[src/rtl/mc_pkg.sv]
// Shared types and encodings for the multicycle MIPS control FSM.
// Optional ADDI states are built when MC_ADDI_EN is defined.
package mc_pkg;

    localparam int SW = 4;

    typedef enum logic [SW-1:0] {
        S_FETCH     = 4'd0,
        S_DECODE    = 4'd1,
        S_MEM_ADDR  = 4'd2,
        S_MEM_READ  = 4'd3,
        S_MEM_WB    = 4'd4,
        S_MEM_WRITE = 4'd5,
        S_EXECUTE   = 4'd6,
        S_R_WB      = 4'd7,
        S_BRANCH    = 4'd8,
        S_JUMP      = 4'd9
`ifdef MC_ADDI_EN
        ,
        S_ADDI_EX   = 4'd10,
        S_ADDI_WB   = 4'd11
`endif
    } state_t;

    localparam logic [5:0] OP_RTYPE = 6'd0;
    localparam logic [5:0] OP_J     = 6'd2;
    localparam logic [5:0] OP_BEQ   = 6'd4;
    localparam logic [5:0] OP_ADDI  = 6'd8;
    localparam logic [5:0] OP_LW    = 6'd35;
    localparam logic [5:0] OP_SW    = 6'd43;

    localparam logic [1:0] ALUOP_ADD   = 2'd0;
    localparam logic [1:0] ALUOP_SUB   = 2'd1;
    localparam logic [1:0] ALUOP_FUNCT = 2'd2;

    localparam logic [1:0] ASB_RT     = 2'd0;
    localparam logic [1:0] ASB_FOUR   = 2'd1;
    localparam logic [1:0] ASB_IMM    = 2'd2;
    localparam logic [1:0] ASB_IMM_SH = 2'd3;

    localparam logic [1:0] PCS_ALU    = 2'd0;
    localparam logic [1:0] PCS_ALUOUT = 2'd1;
    localparam logic [1:0] PCS_JUMP   = 2'd2;

    typedef struct packed {
        logic       pc_write;
        logic       pc_write_cond;
        logic       iord;
        logic       mem_read;
        logic       mem_write;
        logic       ir_write;
        logic       mem_to_reg;
        logic       reg_dst;
        logic       reg_write;
        logic       alu_src_a;
        logic [1:0] alu_src_b;
        logic [1:0] alu_op;
        logic [1:0] pc_source;
    } ctrl_t;

endpackage

[src/rtl/mc_next_state.sv]
// Combinational next-state logic for the multicycle control FSM.
// Opcode 8 decodes to the ADDI path only when MC_ADDI_EN is defined.
module mc_next_state
    import mc_pkg::*;
#(
    parameter int OPW = 6
) (
    input  state_t         state,
    input  logic [OPW-1:0] opcode,
    input  logic [OPW-1:0] op_q,
    input  logic           mem_ready,
    output state_t         next,
    output logic           illegal
);

    always_comb begin
        next    = S_FETCH;
        illegal = 1'b0;
        unique case (state)
            S_FETCH:
                next = mem_ready ? S_DECODE : S_FETCH;
            S_DECODE: begin
                unique case (1'b1)
                    opcode == OPW'(OP_RTYPE): next = S_EXECUTE;
                    opcode == OPW'(OP_LW):    next = S_MEM_ADDR;
                    opcode == OPW'(OP_SW):    next = S_MEM_ADDR;
                    opcode == OPW'(OP_BEQ):   next = S_BRANCH;
                    opcode == OPW'(OP_J):     next = S_JUMP;
`ifdef MC_ADDI_EN
                    opcode == OPW'(OP_ADDI):  next = S_ADDI_EX;
`endif
                    default:                  illegal = 1'b1;
                endcase
            end
            // Load/store split uses the opcode captured in DECODE.
            S_MEM_ADDR:
                next = (op_q == OPW'(OP_LW)) ? S_MEM_READ : S_MEM_WRITE;
            S_MEM_READ:
                next = mem_ready ? S_MEM_WB : S_MEM_READ;
            S_MEM_WB:
                next = S_FETCH;
            S_MEM_WRITE:
                next = mem_ready ? S_FETCH : S_MEM_WRITE;
            S_EXECUTE:
                next = S_R_WB;
            S_R_WB:
                next = S_FETCH;
            S_BRANCH:
                next = S_FETCH;
            S_JUMP:
                next = S_FETCH;
`ifdef MC_ADDI_EN
            S_ADDI_EX:
                next = S_ADDI_WB;
            S_ADDI_WB:
                next = S_FETCH;
`endif
            default:
                next = S_FETCH;
        endcase
    end

endmodule

[src/rtl/multicycle_control.sv]
// Main control FSM for the multicycle MIPS datapath.
// Build with MC_ADDI_EN to add the ADDI_EX/ADDI_WB states.
module multicycle_control
    import mc_pkg::*;
#(
    parameter int OPW = 6,
    parameter int STW = 4
) (
    input  logic           clk,
    input  logic           reset_n,
    input  logic [OPW-1:0] Opcode,
    input  logic           mem_ready,
    output logic           PCWrite,
    output logic           PCWriteCond,
    output logic           IorD,
    output logic           MemRead,
    output logic           MemWrite,
    output logic           IRWrite,
    output logic           MemtoReg,
    output logic           RegDst,
    output logic           RegWrite,
    output logic           ALUSrcA,
    output logic [1:0]     ALUSrcB,
    output logic [1:0]     ALUOp,
    output logic [1:0]     PCSource,
    output logic           illegal_op,
    output logic [STW-1:0] state_dbg
);

    state_t         state;
    state_t         next;
    logic [OPW-1:0] op_q;
    logic           illegal;
    ctrl_t          raw;
    ctrl_t          ctrl;

    mc_next_state #(
        .OPW(OPW)
    ) u_next (
        .state    (state),
        .opcode   (Opcode),
        .op_q     (op_q),
        .mem_ready(mem_ready),
        .next     (next),
        .illegal  (illegal)
    );

    always_ff @(posedge clk or negedge reset_n) begin
        if (!reset_n) begin
            state <= S_FETCH;
            op_q  <= '0;
        end else begin
            state <= next;
            if (state == S_DECODE)
                op_q <= Opcode;
        end
    end

    always_comb begin
        raw = '0;
        unique case (state)
            S_FETCH: begin
                raw.mem_read  = 1'b1;
                raw.alu_src_b = ASB_FOUR;
                raw.alu_op    = ALUOP_ADD;
                raw.pc_source = PCS_ALU;
                raw.ir_write  = mem_ready;
                raw.pc_write  = mem_ready;
            end
            // Speculative branch target while the opcode is decoded.
            S_DECODE: begin
                raw.alu_src_b = ASB_IMM_SH;
                raw.alu_op    = ALUOP_ADD;
            end
            S_MEM_ADDR: begin
                raw.alu_src_a = 1'b1;
                raw.alu_src_b = ASB_IMM;
                raw.alu_op    = ALUOP_ADD;
            end
            S_MEM_READ: begin
                raw.mem_read = 1'b1;
                raw.iord     = 1'b1;
            end
            S_MEM_WB: begin
                raw.reg_write  = 1'b1;
                raw.mem_to_reg = 1'b1;
            end
            S_MEM_WRITE: begin
                raw.mem_write = 1'b1;
                raw.iord      = 1'b1;
            end
            S_EXECUTE: begin
                raw.alu_src_a = 1'b1;
                raw.alu_src_b = ASB_RT;
                raw.alu_op    = ALUOP_FUNCT;
            end
            S_R_WB: begin
                raw.reg_write = 1'b1;
                raw.reg_dst   = 1'b1;
            end
            S_BRANCH: begin
                raw.alu_src_a     = 1'b1;
                raw.alu_src_b     = ASB_RT;
                raw.alu_op        = ALUOP_SUB;
                raw.pc_write_cond = 1'b1;
                raw.pc_source     = PCS_ALUOUT;
            end
            S_JUMP: begin
                raw.pc_write  = 1'b1;
                raw.pc_source = PCS_JUMP;
            end
`ifdef MC_ADDI_EN
            S_ADDI_EX: begin
                raw.alu_src_a = 1'b1;
                raw.alu_src_b = ASB_IMM;
                raw.alu_op    = ALUOP_ADD;
            end
            S_ADDI_WB: begin
                raw.reg_write = 1'b1;
            end
`endif
            default: raw = '0;
        endcase
    end

    // Reset forces every output low, not just the state.
    assign ctrl = reset_n ? raw : '0;

    assign PCWrite     = ctrl.pc_write;
    assign PCWriteCond = ctrl.pc_write_cond;
    assign IorD        = ctrl.iord;
    assign MemRead     = ctrl.mem_read;
    assign MemWrite    = ctrl.mem_write;
    assign IRWrite     = ctrl.ir_write;
    assign MemtoReg    = ctrl.mem_to_reg;
    assign RegDst      = ctrl.reg_dst;
    assign RegWrite    = ctrl.reg_write;
    assign ALUSrcA     = ctrl.alu_src_a;
    assign ALUSrcB     = ctrl.alu_src_b;
    assign ALUOp       = ctrl.alu_op;
    assign PCSource    = ctrl.pc_source;

    assign illegal_op = reset_n & illegal;
    assign state_dbg  = reset_n ? STW'(state) : '0;

endmodule
[config.mk]
export PLATFORM = asap7
export DESIGN_NAME = multicycle_control
export DESIGN_NICKNAME = d
export VERILOG_FILES = /design/src/rtl/mc_pkg.sv /design/src/rtl/mc_next_state.sv /design/src/rtl/multicycle_control.sv
export SDC_FILE = /design/constraint.sdc
export NUM_CORES = 1
export LEC_CHECK = 0
export BUFFER_PORTS_ARGS = -buffer_cell BUFx2_ASAP7_75t_R
export CELL_PAD_IN_SITES_DETAIL_PLACEMENT = 0
export CELL_PAD_IN_SITES_GLOBAL_PLACEMENT = 2
export CORE_UTILIZATION = 33
export CORNER = WC
export CTS_CLUSTER_SIZE = 20
export DETAILED_ROUTE_END_ITERATION = 6
export MAX_ROUTING_LAYER = M5
export PLACE_DENSITY = 0.89
export REMOVE_ABC_BUFFERS = 1
export SLEW_MARGIN = 40
export SYNTH_ARGS = -nofsm -noshare
export SYNTH_HDL_FRONTEND = slang
export SYNTH_SLANG_ARGS = --single-unit
[constraint.sdc]
# times in ps, capacitances in fF
create_clock -name clk -period 700 [get_ports clk]
set_input_delay 210 -clock clk [delete_from_list [all_inputs] [get_ports clk]]
set_output_delay 210 -clock clk [all_outputs]
set_load 1 [all_outputs]
==> results of run 1 <==
==> per-layer routing <==
layer  track usage [%]  part of all wire (%)  up-vias  wire length, µm
M1                   -                     -      395                -
M2                11.6                    43      511              109
M3                9.92                    46       58              116
M4                1.95                   9.5        5               24
M5               0.859                  0.79        0                2
M6                   -                     0        0                0
M7                   -                     0        -                0
==> area by class of cell <==
type / instances / area [µm²] / share of cell area [%]
sequential: 10 / 3.79 / 24.6
clock buffer: 4 / 0.394 / 2.55
inverter: 10 / 0.481 / 3.12
tie: 10 / 0.437 / 2.83
timing repair buffer: 32 / 2.33 / 15.1
multi-input combinational: 67 / 6.72 / 43.5
tap: 44 / 1.28 / 8.31
==> how the worst max path moves through the flow <==
stage            endpoint  slack, ps  depth (start not counted)
3_3_place_gp   illegal_op         82                          5
5_1_grt        illegal_op         63                          5
4_1_cts        illegal_op         77                          5
3_5_place_dp   illegal_op         78                          5
6_report       illegal_op         78                          5
2_1_floorplan  ALUSrcB[1]        122                          3
==> power breakdown <==
part | internal [mW] | switching, mW
combinational | 0.00625 | 0.00604
sequential | 0.0131 | 0.00235
clock | 0.00714 | 0.00424
total | 0.0265 | 0.0126
==> cells by family (layout without fill, tap and decap cells) <==
group | after synthesis | count (layout)
other cells | 1 | 10
flops | 10 | 10
compound gates | 16 | 16
xor+xnor | 3 | 3
buf+inv | 19 | 46
simple gates | 48 | 48
==> critical path: cells and delay by family <==
family | cells | cell delay, ps
AOI/OAI and AO/OA | 1 | 23
buffers and inverters | 3 | 155
and+or+nand+nor | 1 | 21
==> state kept, by name (all words and copies together) (netlist names) <==
register / flops
op_q: 6
state: 4
==> layout by cell type (no fill, tap or decap), types with 2 or more instances in the layout <==
cell type,count
BUFx2,35
AND3x1,13
DFFASRHQNx1,10
TIEHIx1,10
AND4x1,9
AND2x2,9
INVx1,8
NOR2x1,8
AO21x1,8
OR4x1,3
OA21x2,3
NAND2x1,2
AOI211x1,2
XNOR2x2,2
==> through the flow <==
step,cell area (µm²),hold WS [ps],std cells
final,15.4,113,177
after global routing,15.4,116,177
after CTS,15.4,114,177
after detailed placement,15.0,113,173
after global placement,15.0,113,173
after floorplan,11.4,108,97
==> impl_metrics.json, run 1 <==
{
  "status": "completed",
  "pre_cts_ws_ps": 77.8,
  "synth_comb_area_leader": "simple AND/OR/NAND/NOR gates",
  "finalPower_mw": 0.0393,
  "skew_ps": 3.54,
  "grt_usage_pct": 6.54,
  "fin_tns_setup_ps": 0,
  "r2r_slack_ps": 240,
  "r2r_cells": 5,
  "power.density_nw_per_um2": 2550,
  "die_x_um": 8.04,
  "wl_per_cell_um": 1.43,
  "ys_types": 27,
  "hpwl_um": 208,
  "vias": 969,
  "ios": 30,
  "final_nets": 143,
  "synthSimpleGateAreaFrac_pct": 37.0,
  "max_freq_ghz": 1.61,
  "hold_start": "op_q[0]",
  "grt_pass1_wl_um": 434,
  "postLayoutCoreUtil_pct": 43.4,
  "syn_inst": 97,
  "area_growth_pct": 28.0,
  "cts_buffers": 3,
  "drt_iter0_drc": 15,
  "tightest_slew_ps": 164,
  "cts_buffer_depth": 2,
  "clk_pin_slew_ps": 29,
  "period_share_pct": 88.8,
  "irDropWorstVdd_uv": 586,
  "synthArstFlopShare_pct": 100,
  "end_kind": "output port",
  "n_fill_cell": 212,
  "p_leak_nw": 179,
  "ys_seq_area_share_pct": 31.4,
  "min_to": "op_q[0]",
  "clk_root_buffer_cell": "BUFx2",
  "r2r_end": "state[2]",
  "io_buffers": 29,
  "first_global_vias": 956,
  "crit_chain": "BUFx2 -> BUFx2 -> NAND2x1 -> AOI211x1 -> BUFx2",
  "yosysWarningCount": 1,
  "synth_compound_area_share_pct": 14.8,
  "dieArea_um2": 64.7,
  "worst_slack_ps": 78.5,
  "avgSynthCellArea_um2": 0.124,
  "worst_ep_arrival_time_ps": 412,
  "clk-insertion-delay-late_ps": 56,
  "slew_headroom_pct": 48.6,
  "routed_wl_um": 253,
  "antenna_cells": 0,
  "start_util_pct": 33.9,
  "num_rows": 22,
  "hold_buffers": 0,
  "netlist_top_cells_area": "DFFASRHQNx1 31%, AND3x1 9.4%, AND4x1 7.6%",
  "drc_errors": 0,
  "synth-adder-area-share_pct": 0,
  "ant_nets": 0,
  "startpoint_type": "primary input",
  "crit_start": "reset_n",
  "netlist.area_leader.share_pct": 31.4,
  "grt_max_degree": 18,
  "worstSetupPathType": "primary input to output port",
  "htreeDepth": 1,
  "ys_seq_elements": 10,
  "min_path_type": "register to register",
  "synthXorXnorAreaFrac_pct": 3.99,
  "cts.sinks": 10,
  "whs_path_depth": 2,
  "ctsResizeCount": 0,
  "yosys.cell_count.top_type": "AND3x1",
  "r2r_start": "state[0]",
  "drt_first_pass_iters": 2,
  "globalRouteOverflowTotal": 0,
  "via_per_inst": 5.47,
  "gp_congestion": 0.551,
  "synth_ff_type": "DFFASRHQNx1",
  "core-area_um2": 35.6,
  "finalSetupViolCount": 0,
  "rsz0062_at_grt": "false",
  "worstPathMaxFanout": 17,
  "max_stage_delay_ps": 65,
  "hold_violations": 0,
  "yosys.area.top_type": "DFFASRHQNx1",
  "path_common_cell": "BUFx2",
  "die_h_um": 8.04,
  "drive_gt1_share_pct": 42.9,
  "crit_slowest_cell": "BUFx2",
  "maxCapViolCount": 0,
  "postCtsSetupRepairBufs": 0,
  "netlist_area_um2": 12.1,
  "cp.required_ps": 490,
  "cts_tree": "built",
  "synth_common_cells": "13 x AND3x1, 10 x DFFASRHQNx1, 9 x AND2x2, 9 x AND4x1",
  "slew_viol_final": 0,
  "period_minus_slack_ps": 622
}
Power figures use the tool's default switching activity.
==> run 2, diff against run 1 <==
Settings changed: REMOVE_ABC_BUFFERS 1 to not set.
==> impl_metrics.json, run 2 (synthesized netlist as in run 1, its figures left out) <==
{
  "end_kind": "output port",
  "crit_start": "state[0]",
  "top_register": "op_q",
  "drt_first_pass_iters": 2,
  "num_rows": 22,
  "grt_max_degree": 17,
  "r2r_end": "state[2]",
  "irDropWorstVdd_uv": 811,
  "status": "completed",
  "antenna_cells": 0,
  "hold_buffers": 0,
  "cts_tree": "built",
  "first_global_vias": 910,
  "max_freq_ghz": 1.62,
  "top_regs": "op_q: 6 flops, state: 4 flops",
  "largest_reg_flops": 6,
  "rsz0062_at_grt": "false",
  "clk_root_buffer_cell": "BUFx2",
  "r2r_slack_ps": 238,
  "slew_viol_final": 0,
  "htreeDepth": 1,
  "tightest_slew_ps": 173,
  "grt_usage_pct": 6.10,
  "ios": 30,
  "cp.required_ps": 490,
  "vias": 1006,
  "period_share_pct": 88.1,
  "worst_slack_ps": 83.4,
  "routed_wl_um": 247,
  "min_path_type": "register to register",
  "core-area_um2": 35.6,
  "dpl-instance-area_um2": 15.0,
  "p_leak_nw": 179,
  "start_util_pct": 33.9,
  "cts_buffers": 3,
  "postCtsSetupRepairBufs": 0,
  "pre_cts_ws_ps": 91.0,
  "io_buffers": 29,
  "cts_buffer_depth": 2,
  "place_inst": 173,
  "area_growth_pct": 28.0,
  "via_per_inst": 5.68,
  "period_minus_slack_ps": 617,
  "ctsResizeCount": 0,
  "clk_pin_slew_ps": 30,
  "worstSetupPathType": "register to output port",
  "worst_ep_arrival_time_ps": 407,
  "dieArea_um2": 64.7,
  "startpoint_type": "register",
  "crit_chain": "INVx3 -> AND4x1 -> NAND2x1 -> AOI211x1 -> BUFx2",
  "cts.sinks": 10,
  "worstPathMaxFanout": 13,
  "critical-path-top-delay-family": "flip-flops",
  "max_stage_delay_ps": 158,
  "mostFrequentLayoutCells": "35 x BUFx2, 13 x AND3x1, 10 x DFFASRHQNx1, 10 x TIEHIx1",
  "hold_ws_ps": 115,
  "crit_slowest_cell": "DFFASRHQNx1",
  "stdcell_area_um2": 15.4,
  "wl_per_cell_um": 1.40,
  "power.density_nw_per_um2": 2560,
  "ant_nets": 0,
  "cp_num_buf_inv": 2,
  "r2r_start": "state[0]",
  "finalSetupViolCount": 0,
  "hold_start": "op_q[1]",
  "n_fill_cell": 206,
  "final_nets": 143,
  "die_h_um": 8.04,
  "gp_congestion": 0.506,
  "slew_headroom_pct": 45.9,
  "drive_gt1_share_pct": 42.9,
  "fin_tns_setup_ps": 0,
  "r2r_cells": 5,
  "grt_pass1_wl_um": 402,
  "layout_commonest_cell": "BUFx2",
  "skew_ps": 3.58,
  "die_x_um": 8.04,
  "drc_errors": 0,
  "fin_cells": 177,
  "crit_end": "illegal_op",
  "hold_violations": 0,
  "clk-insertion-delay-late_ps": 58,
  "globalRouteOverflowTotal": 0,
  "crit_cells": 5,
  "hpwl_um": 194,
  "drt_iter0_drc": 31,
  "maxCapViolCount": 0
}
## run 2: cell counts in the layout (fill, tap and decap cells not counted)
No cell type changed its count.
## run 2: worst min-delay path: cells and delay by family (launching register included)
kind | cells | cell delay, ps
DFF | 1 | 89
AOI/OAI and AO/OA | 1 | 29
and+or+nand+nor | 1 | 22
## run 2: area by class of cell
class	instances	area, µm²	share of cell area, %
Sequential cell	10	3.79	24.6
Inverter	10	0.481	3.12
Tie cell	10	0.437	2.83
Multi-Input combinational cell	67	6.72	43.5
Timing Repair Buffer	32	2.33	15.1
Tap cell	44	1.28	8.31
Clock buffer	4	0.394	2.55
## run 2: layer usage
layer	vias up	routed length, µm	global-route usage (%)
M7	-	0	-
M3	62	107	8.02
M5	0	12	2.05
M2	530	109	11.8
M6	0	0	-
M1	395	-	-
M4	19	17	1.20
## run 2: worst min-delay path by stage
stage | to | slack (ps) | cells past startpoint
floorplan | op_q[0] | 106 | 2
global placement | op_q[1] | 113 | 2
detailed placement | op_q[0] | 114 | 2
CTS | op_q[0] | 115 | 2
global route | op_q[0] | 118 | 2
finish | op_q[1] | 115 | 2
## run 2: where the power goes
group / leakage [nW] / switching, mW / internal, mW / total [mW]
Clock: 6.13 / 0.00445 / 0.00715 / 0.0116
Sequential: 21.7 / 0.00244 / 0.0131 / 0.0156
Combinational: 151 / 0.00602 / 0.00625 / 0.0124
## run 2: metrics by stage
stage	power, mW	util (%)
2_1_floorplan	0.0262	-
3_3_place_gp	0.0281	42.3
3_5_place_dp	0.0282	42.3
5_1_grt	0.0409	43.4
6_report	0.0396	43.4
4_1_cts	0.0398	43.4
==> run 3, diff against run 2 <==
Settings changed: ABC_AREA set to 1, CORE_UTILIZATION 33 to 34, PLACE_DENSITY 0.89 to 0.9.
==> impl_metrics.json, run 3 <==
{
  "period_minus_slack_ps": 633,
  "clk_root_buffer_cell": "BUFx2",
  "ys_seq_area_share_pct": 29.0,
  "start_util_pct": 35.7,
  "period_share_pct": 90.4,
  "synthSimpleGateAreaFrac_pct": 42.3,
  "hold_violations": 0,
  "p_leak_nw": 193,
  "synthArstFlopShare_pct": 100,
  "skew_ps": 3.73,
  "largest_reg_flops": 6,
  "postLayoutCoreUtil_pct": 44.9,
  "maxCapViolCount": 0,
  "seqPwrFrac_pct": 37.1,
  "crit_chain": "BUFx2 -> INVx2 -> NOR2x2 -> NAND2x1 -> NOR2x1 -> AO21x1 -> BUFx2",
  "area_growth_pct": 25.7,
  "min_path_type": "register to register",
  "path_common_cell": "BUFx2",
  "rsz0062_at_grt": "false",
  "yosys.area.top_type": "DFFASRHQNx1",
  "top_regs": "op_q: 6 flops, state: 4 flops",
  "grt_usage_pct": 6.23,
  "io_buffers": 29,
  "clkPwrFrac_pct": 27.4,
  "clk-insertion-delay-late_ps": 59,
  "drt_first_pass_iters": 2,
  "startpoint_type": "primary input",
  "finalSetupViolCount": 0,
  "layout_commonest_cell": "BUFx2",
  "swShare_pct": 35.1,
  "final_nets": 155,
  "slew_viol_final": 0,
  "via_per_inst": 5.18,
  "globalRouteOverflowTotal": 0,
  "critical-path-top-delay-family": "buffers and inverters",
  "yosysWarningCount": 1,
  "cts_buffer_depth": 2,
  "worst_ep_arrival_time_ps": 423,
  "slew_headroom_pct": 62.5,
  "drive_gt1_share_pct": 35.2,
  "irDropWorstVdd_uv": 729,
  "synth_common_cells": "27 x NOR2x1, 11 x AND3x1, 10 x DFFASRHQNx1, 10 x NAND2x1, 9 x AO21x1",
  "synth_compound_area_share_pct": 15.7,
  "first_global_vias": 997,
  "num_rows": 22,
  "netlist_top_cells_area": "DFFASRHQNx1 29%, NOR2x1 18%, AND3x1 7.4%",
  "cts_tree": "built",
  "die_h_um": 8.20,
  "status": "completed",
  "tightest_slew_ps": 120,
  "max_stage_delay_ps": 39,
  "routed_wl_um": 242,
  "hpwl_um": 209,
  "avgSynthCellArea_um2": 0.119,
  "max_freq_ghz": 1.58,
  "cts.sinks": 10,
  "fin_tns_setup_ps": 0,
  "drt_iter0_drc": 7,
  "power.density_nw_per_um2": 2640,
  "cts_buffers": 3,
  "end_kind": "output port",
  "vias": 979,
  "drc_errors": 0,
  "ios": 30,
  "synthXorXnorAreaFrac_pct": 1.23,
  "worstPathMaxFanout": 6,
  "ys_types": 25,
  "synth-adder-area-share_pct": 0,
  "ant_nets": 0,
  "htreeDepth": 1,
  "top_register": "op_q",
  "dieArea_um2": 67.2,
  "internal-power_mw": 0.0280,
  "gp_congestion": 0.494,
  "cp_num_buf_inv": 3,
  "netlist_area_um2": 13.1,
  "syn_inst": 110,
  "synth_ff_type": "DFFASRHQNx1",
  "wl_per_cell_um": 1.28,
  "cp.required_ps": 490,
  "grt_max_degree": 21,
  "ctsResizeCount": 0,
  "yosys.cell_count.top_type": "NOR2x1",
  "crit_slowest_cell": "AO21x1",
  "p_sw_mw": 0.0152,
  "antenna_cells": 0,
  "pwr-share-comb_pct": 35.4,
  "netlist.area_leader.share_pct": 29.0,
  "ys_seq_elements": 10,
  "die_x_um": 8.20,
  "mostFrequentLayoutCells": "32 x BUFx2, 27 x NOR2x1, 11 x AND3x1",
  "core-area_um2": 36.6,
  "grt_pass1_wl_um": 409,
  "hold_buffers": 0,
  "postCtsSetupRepairBufs": 0,
  "worstSetupPathType": "primary input to output port",
  "clk_pin_slew_ps": 32,
  "synth_comb_area_leader": "simple AND/OR/NAND/NOR gates"
}
==> run 3: cell type report <==
class                   instances  area [µm²]
clock buffers                   4       0.394
fillers                       212        20.1
tie cells                      10       0.437
repair buffers                 30        2.20
multi-input cells              80        7.74
inverters                      11       0.569
flip-flops and latches         10        3.79
well taps                      44        1.28
==> run 3: cells by family after synthesis <==
family | after synthesis
AO/OA/AOI/OAI | 20
flip-flops | 10
AND/OR/NAND/NOR | 59
other | 1
buffers and inverters | 19
XOR/XNOR | 1
==> run 3: layer usage <==
layer  up-vias  GRT usage, %  routed length, µm
M5           0          2.64                 16
M3          47          9.44                117
M6           0             -                  0
M7           -             -                  0
M1         405             -                  -
M4          19          1.60                 15
M2         508          9.77                 92
==> run 3: final timing paths <==
| kind | startpoint | endpoint | slack (ps) | cells past startpoint |
|---|---|---|---|---|
| min in group asynchronous | reset_n | state[1] | 176 | 2 |
| worst min register to register | op_q[4] | op_q[4] | 109 | 2 |
| worst max-delay path | reset_n | ALUSrcA | 67 | 7 |
| worst max register to register | state[0] | state[2] | 364 | 6 |
| worst min-delay path | op_q[4] | op_q[4] | 109 | 2 |
| max in group asynchronous | reset_n | state[2] | 493 | 2 |
==> run 3: per-stage QoR <==
step | power, mW | instances | hold WS, ps | cell area [µm²] | worst slack (ps)
after global routing | 0.0452 | 189 | 113 | 16.4 | 57.1
after CTS | 0.0437 | 189 | 109 | 16.4 | 66.1
after floorplan | 0.0301 | 119 | 106 | 13.5 | 131
after detailed placement | 0.0319 | 185 | 109 | 16.0 | 66.6
after global placement | 0.0318 | 185 | 110 | 16.0 | 69.6
final | 0.0434 | 189 | 109 | 16.4 | 67.3
==> run 3: power groups by stage <==
stage	sequential (mW)	combinational, mW	clock (mW)
after floorplan	0.0157	0.0143	0
after global placement	0.0164	0.0154	0
after detailed placement	0.0164	0.0155	0
after CTS	0.0162	0.0156	0.0120
after global routing	0.0163	0.0164	0.0125
final	0.0161	0.0154	0.0119
==> run 3: worst register-to-register path, stage delays in order, from the launching register on <==
cell,delay (ps)
DFFASRHQNx1,132
INVx1,31
NOR2x1,34
NAND2x1,39
OAI21x1,26
NOR2x1,27
NAND2x1,18
